## src/rtl/serial_subtractor_pkg.sv

```systemverilog
// ----------------------------------------------------------------------------
// serial_subtractor_pkg
// Shared definitions for the bit-serial subtractor:
//   - WIDTH_DEFAULT : default operand/result width
//   - state_e       : FSM state encoding (IDLE / SHIFT / DONE, 2'd3 illegal)
//   - sub_ovf()     : two's-complement overflow rule for a - b
// ----------------------------------------------------------------------------
package serial_subtractor_pkg;

  localparam int unsigned WIDTH_DEFAULT = 32'd8;

  typedef enum logic [1:0] {
    IDLE  = 2'd0,
    SHIFT = 2'd1,
    DONE  = 2'd2
  } state_e;

  // Overflow of a - b: operands of differing sign and a result whose sign
  // differs from the minuend.
  function automatic logic sub_ovf(input logic a_msb,
                                   input logic b_msb,
                                   input logic d_msb);
    return (a_msb != b_msb) && (d_msb != a_msb);
  endfunction

endpackage

```

## src/rtl/serial_subtractor_full_subtractor.sv

```systemverilog
// ----------------------------------------------------------------------------
// full_subtractor
// One-bit combinational full subtractor computing x - y - bin. Its port list
// mirrors the full-adder cell (x, y, carry-in -> sum, carry-out).
// Ports:
//   x    : minuend bit
//   y    : subtrahend bit
//   bin  : borrow in
//   d    : difference bit
//   bout : borrow out
// ----------------------------------------------------------------------------
module full_subtractor (
  input  logic x,
  input  logic y,
  input  logic bin,
  output logic d,
  output logic bout
);

  assign d    = x ^ y ^ bin;
  assign bout = (~x & y) | (~(x ^ y) & bin);

endmodule

```

## src/rtl/serial_subtractor.sv

```systemverilog
// ----------------------------------------------------------------------------
// serial_subtractor
// Bit-serial WIDTH-bit subtractor: computes a - b one bit per clock, LSB
// first, through a single full_subtractor cell with a registered borrow.
// Start/done handshake; results hold until the next completed operation.
// Ports:
//   clk   : clock, rising edge
//   rst   : synchronous active-high reset
//   start : request a subtraction, accepted only while ready=1
//   a, b  : minuend / subtrahend, captured on the accepted start edge
//   ready : high while idle
//   done  : one-cycle pulse when diff/bout/ovf are updated
//   diff  : a - b modulo 2^WIDTH
//   bout  : unsigned borrow (a < b)
//   ovf   : two's-complement overflow of a - b
// ----------------------------------------------------------------------------
module serial_subtractor
  import serial_subtractor_pkg::*;
#(
  parameter int unsigned WIDTH = WIDTH_DEFAULT
) (
  input  logic             clk,
  input  logic             rst,
  input  logic             start,
  input  logic [WIDTH-1:0] a,
  input  logic [WIDTH-1:0] b,
  output logic             ready,
  output logic             done,
  output logic [WIDTH-1:0] diff,
  output logic             bout,
  output logic             ovf
);

  localparam int unsigned      CNT_W    = $clog2(WIDTH);
  localparam logic [CNT_W-1:0] CNT_LAST = CNT_W'(WIDTH - 1);
  localparam logic [CNT_W-1:0] CNT_ONE  = CNT_W'(1);

  state_e           state_q, state_d;
  logic [CNT_W-1:0] cnt_q, cnt_d;
  logic [WIDTH-1:0] a_q, a_d;
  logic [WIDTH-1:0] b_q, b_d;
  // Only WIDTH-1 partial bits are stored; the last bit joins them directly
  // on the final edge.
  logic [WIDTH-2:0] res_q, res_d;
  logic             brw_q, brw_d;
  logic [WIDTH-1:0] diff_q, diff_d;
  logic             bout_q, bout_d;
  logic             ovf_q, ovf_d;
  logic             ready_q, ready_d;
  logic             done_q, done_d;

  logic             cell_d_s;
  logic             cell_bout_s;
  logic [WIDTH-1:0] res_cat_s;

  full_subtractor u_cell (
    .x    (a_q[0]),
    .y    (b_q[0]),
    .bin  (brw_q),
    .d    (cell_d_s),
    .bout (cell_bout_s)
  );

  // Next-state, datapath shifting and result loading.
  always_comb begin
    state_d   = state_q;
    cnt_d     = cnt_q;
    a_d       = a_q;
    b_d       = b_q;
    res_d     = res_q;
    brw_d     = brw_q;
    diff_d    = diff_q;
    bout_d    = bout_q;
    ovf_d     = ovf_q;
    res_cat_s = {cell_d_s, res_q};

    case (state_q)
      IDLE: begin
        if (start) begin
          state_d = SHIFT;
          a_d     = a;
          b_d     = b;
          res_d   = {(WIDTH-1){1'b0}};
          brw_d   = 1'b0;
          cnt_d   = {CNT_W{1'b0}};
        end else begin
          state_d = IDLE;
        end
      end

      SHIFT: begin
        a_d   = {1'b0, a_q[WIDTH-1:1]};
        b_d   = {1'b0, b_q[WIDTH-1:1]};
        brw_d = cell_bout_s;
        res_d = res_cat_s[WIDTH-1:1];
        if (cnt_q == CNT_LAST) begin
          // On the last bit the operand LSBs are the original MSBs, so the
          // overflow rule needs no separately captured sign bits.
          state_d = DONE;
          diff_d  = res_cat_s;
          bout_d  = cell_bout_s;
          ovf_d   = sub_ovf(a_q[0], b_q[0], cell_d_s);
        end else begin
          state_d = SHIFT;
          cnt_d   = cnt_q + CNT_ONE;
        end
      end

      DONE: begin
        state_d = IDLE;
      end

      default: begin
        // Illegal encoding recovers to IDLE.
        state_d = IDLE;
      end
    endcase

    ready_d = (state_d == IDLE);
    done_d  = (state_d == DONE);
  end

  // State, datapath and output registers with synchronous reset.
  always_ff @(posedge clk) begin
    if (rst) begin
      state_q <= IDLE;
      cnt_q   <= {CNT_W{1'b0}};
      a_q     <= {WIDTH{1'b0}};
      b_q     <= {WIDTH{1'b0}};
      res_q   <= {(WIDTH-1){1'b0}};
      brw_q   <= 1'b0;
      diff_q  <= {WIDTH{1'b0}};
      bout_q  <= 1'b0;
      ovf_q   <= 1'b0;
      ready_q <= 1'b1;
      done_q  <= 1'b0;
    end else begin
      state_q <= state_d;
      cnt_q   <= cnt_d;
      a_q     <= a_d;
      b_q     <= b_d;
      res_q   <= res_d;
      brw_q   <= brw_d;
      diff_q  <= diff_d;
      bout_q  <= bout_d;
      ovf_q   <= ovf_d;
      ready_q <= ready_d;
      done_q  <= done_d;
    end
  end

  assign ready = ready_q;
  assign done  = done_q;
  assign diff  = diff_q;
  assign bout  = bout_q;
  assign ovf   = ovf_q;

endmodule
```

## config.mk

```make
export PLATFORM = ihp-sg13g2
export DESIGN_NAME = serial_subtractor
export DESIGN_NICKNAME = d
export VERILOG_FILES = /design/src/rtl/serial_subtractor_pkg.sv /design/src/rtl/serial_subtractor_full_subtractor.sv /design/src/rtl/serial_subtractor.sv
export SDC_FILE = /design/constraint.sdc
export NUM_CORES = 1
export LEC_CHECK = 0
export BUFFER_PORTS_ARGS = -buffer_cell sg13g2_buf_2
export CORE_MARGIN = 20
export CORE_UTILIZATION = 56
export DETAILED_ROUTE_END_ITERATION = 8
export GPL_TIMING_DRIVEN = 0
export PLACE_DENSITY = 0.84
export SETUP_SLACK_MARGIN = 0.2
export SYNTH_ARGS = -nofsm -noshare
export SYNTH_HDL_FRONTEND = slang
export SYNTH_SLANG_ARGS = --single-unit
```

## constraint.sdc

```tcl
create_clock -name clk -period 1.2 [get_ports clk]
set_input_delay 0.12 -clock clk [delete_from_list [all_inputs] [get_ports clk]]
set_output_delay 0.12 -clock clk [all_outputs]
set_load 0.01 [all_outputs]
```

==> results.json <==
{
  "status": "finished clean",
  "num_vias": 1756,
  "hp-class": "in2reg",
  "area_growth_pct": 38.35,
  "slew_viol_final": 0,
  "clock.fmax_mhz": 877.2,
  "cts-root-buf": "buf_4",
  "r2r-start": "state_q[1]",
  "drt_wl_total_microns": 8096,
  "drv_fanout": 0,
  "max_cap_viol_count": 0,
  "synth_area_leaders": "dfrbpq_1, nor2_1, mux2_1",
  "cts_max_level": 3,
  "worstRegToRegCells": 9,
  "synth_seq_cells": 40,
  "first_global_vias": 1662,
  "numCtsBuffers": 9,
  "cts.sinks": 40,
  "synthSimpleGateAreaFrac_pct": 22.98,
  "cp-end-kind": "flip-flop",
  "die_h_microns": 118.6,
  "crit_fanout": 8,
  "finalSetupViolCount": 0,
  "antenna_found_initial": 0,
  "rsz0062_at_grt": "yes",
  "place_congestion": 0.4819,
  "synth_compound_area_share_pct": 7.124,
  "io_pins": 31,
  "min_delay_worst_endpoint": "a_q[7]",
  "required_ns": 1.30,
  "dp_slack_ns": -0.2026,
  "antenna_left": 0,
  "synth_top_cell_by_area": "dfrbpq_1",
  "finalPower_mw": 2.747,
  "min-delay-start": "a[7]",
  "core-area_sq_um": 5915,
  "reg2reg_to": "ovf",
  "setup.worst_path.start_class": "flip-flop",
  "layout_min_cycle_time_ns": 1.140,
  "synth_mux_area_share_pct": 7.923,
  "worstMarginPinSlew_ns": 0.2424,
  "place_hpwl_microns": 4614,
  "clk_latency_ns": 0.23,
  "crit_arrival_ns": 1.24,
  "rrSetupSlack_ns": 0.06,
  "critPathMostFrequentCell": "buf_8",
  "core.rowCount": 20,
  "grt_max_degree": 9,
  "die_w_microns": 118.6,
  "start_util_pct": 58.47,
  "num-fill-cells": 228,
  "grt_overflow": 0,
  "path_clk_slew_ns": 0.04,
  "antenna_cells": 0,
  "drcViolationCount": 0,
  "tritoncts": "built",
  "slowest_delay_ns": 0.20,
  "syn_area_sq_um": 3458,
  "taps": 0,
  "dieArea_sq_um": 14060,
  "path_cells": "buf_8 -> nor2b_2 -> buf_8 -> buf_16 -> nand4_1 -> buf_4 -> buf_8 -> a221oi_1 -> nor3_1",
  "avgSynthCellArea_sq_um": 18.11,
  "hold_viol": 0,
  "synth_top_area_share_pct": 56.67,
  "final.setup_skew_ns": 0.009568,
  "nNetsFinal": 325,
  "synth-xor-area-share_pct": 0.8396,
  "synthCells": 191,
  "layout_setup_ws_ns": 0.06001,
  "drive_gt1_share_pct": 28.62,
  "p_leak_nw": 107.7,
  "ir_worst_vdd_mv": 3.814,
  "whs_path_depth": 3,
  "grt_pass1_wl_microns": 11010,
  "slew_headroom_pct": 90.33,
  "worst_hold_slack_ns": 0.07725,
  "ys_types": 27,
  "path_class": "reg2reg",
  "first_pass_iters": 4,
  "routed_via_density": 5.776,
  "crit_slowest_cell": "dfrbpq_2",
  "seq_area_frac_synth_pct": 56.67,
  "grt_util_all_layers_pct": 7.389,
  "wire_per_inst_microns": 26.63,
  "drt_iter0_markers": 98,
  "synth_comb_area_leader": "simple AND/OR/NAND/NOR gates",
  "path_delay_family": "buffers and inverters",
  "multiInputGateArea_sq_um": 1433,
  "port_buffers": 29,
  "register_area_sq_um": 1963,
  "clock_path_buffers": 2,
  "path_buf_inv": 5,
  "ys_warn_count": 1,
  "power.density_nw_per_um2": 574.1,
  "period_share_pct": 95.00
}
metal layers:
layer / global-route usage, % / routed length [microns] / vias to the layer above
Metal1: - / - / 874
Metal2: 20.82 / 4181 / 781
Metal3: 10.17 / 3099 / 101
Metal4: 0 / 815 / 0
Metal5: 0 / 0 / -
final cells by class:
type / count / area share, %
clock buffer: 9 / 2.730
multi-input combinational: 137 / 29.96
sequential: 40 / 41.03
buffer: 13 / 4.020
tie: 40 / 6.068
timing repair buffer: 65 / 16.19
state kept, by name, indices dropped and copies added (netlist names):
register,count
a_q,8
b_q,8
bout,1
brw_q,1
cnt_q,3
diff,8
ovf,1
ready,1
res_q,7
state_q,2
report_power, final:
group | switching, mW | internal, mW | total, mW
clock | 0.299 | 0.275 | 0.574
combinational | 0.141 | 0.144 | 0.285
sequential | 0.0265 | 1.86 | 1.89
kinds of logic after synthesis:
| family | after synthesis |
|---|---|
| other | 1 |
| and+or+nand+nor | 96 |
| AOI/OAI and AO/OA | 24 |
| buffers and inverters | 13 |
| xor gates and xnor gates | 2 |
| DFF | 40 |
| muxes | 15 |
worst max path at each step:
stage | end | startpoint | depth (start not counted)
5_1_grt | ovf | state_q[1] | 9
4_1_cts | ovf | state_q[1] | 9
2_1_floorplan | bout | state_q[0] | 5
6_report | ovf | state_q[1] | 9
3_3_place_gp | bout | state_q[0] | 5
3_5_place_dp | ovf | state_q[1] | 9
synth_stat cells:
cell / number
or3_1: 1
nand2_1: 16
a22oi_1: 11
nand2b_1: 5
nand2b_2: 1
a21oi_1: 10
o21ai_1: 1
nand4_1: 1
buf_2: 3
nor2_2: 1
nor2b_2: 2
mux2_1: 14
xnor2_1: 2
nor2_1: 47
or2_1: 1
nor2b_1: 2
buf_4: 2
dfrbpq_1: 40
buf_8: 2
nor3_1: 15
nand3b_1: 2
mux2_2: 1
and4_1: 2
a21o_1: 1
buf_1: 6
tiehi: 1
a221oi_1: 1
timing repair:
item                       4_1_cts  5_1_grt
hold buffers                     0        0
gates resized for setup         22       38
gates cloned                     0        0
setup endpoints to repair       34       34
setup buffers                   15        9
pin swaps                       11        9
per-stage QoR:
stage	setup TNS, ns	instance area (sq um)	instances	utilization, %
3_3_place_gp	0	4004	259	67.70
3_5_place_dp	-2.224	4091	271	69.17
4_1_cts	0	4478	295	75.71
5_1_grt	-0.01647	4785	304	80.89
6_report	0	4785	304	80.89
2_1_floorplan	0	3741	230	-
placed cells by master, fill, tap and decap left out, types with 3 or more instances in the layout:
cell / instances
nor2_1: 39
nand2_2: 3
nor3_1: 9
buf_1: 25
tiehi: 40
mux2_1: 14
dfrbpq_1: 38
buf_8: 12
buf_16: 3
nor2_2: 9
a22oi_1: 11
buf_4: 13
nand2b_1: 5
nand2_1: 13
buf_2: 34
a21oi_1: 9
nor3_2: 6
worst min-delay path, cell delays in order:
cell and delay [ns]:
buf_2 0.06, a22oi_1 0.06, nor2_1 0.04
(Power assumes the default switching activity.)
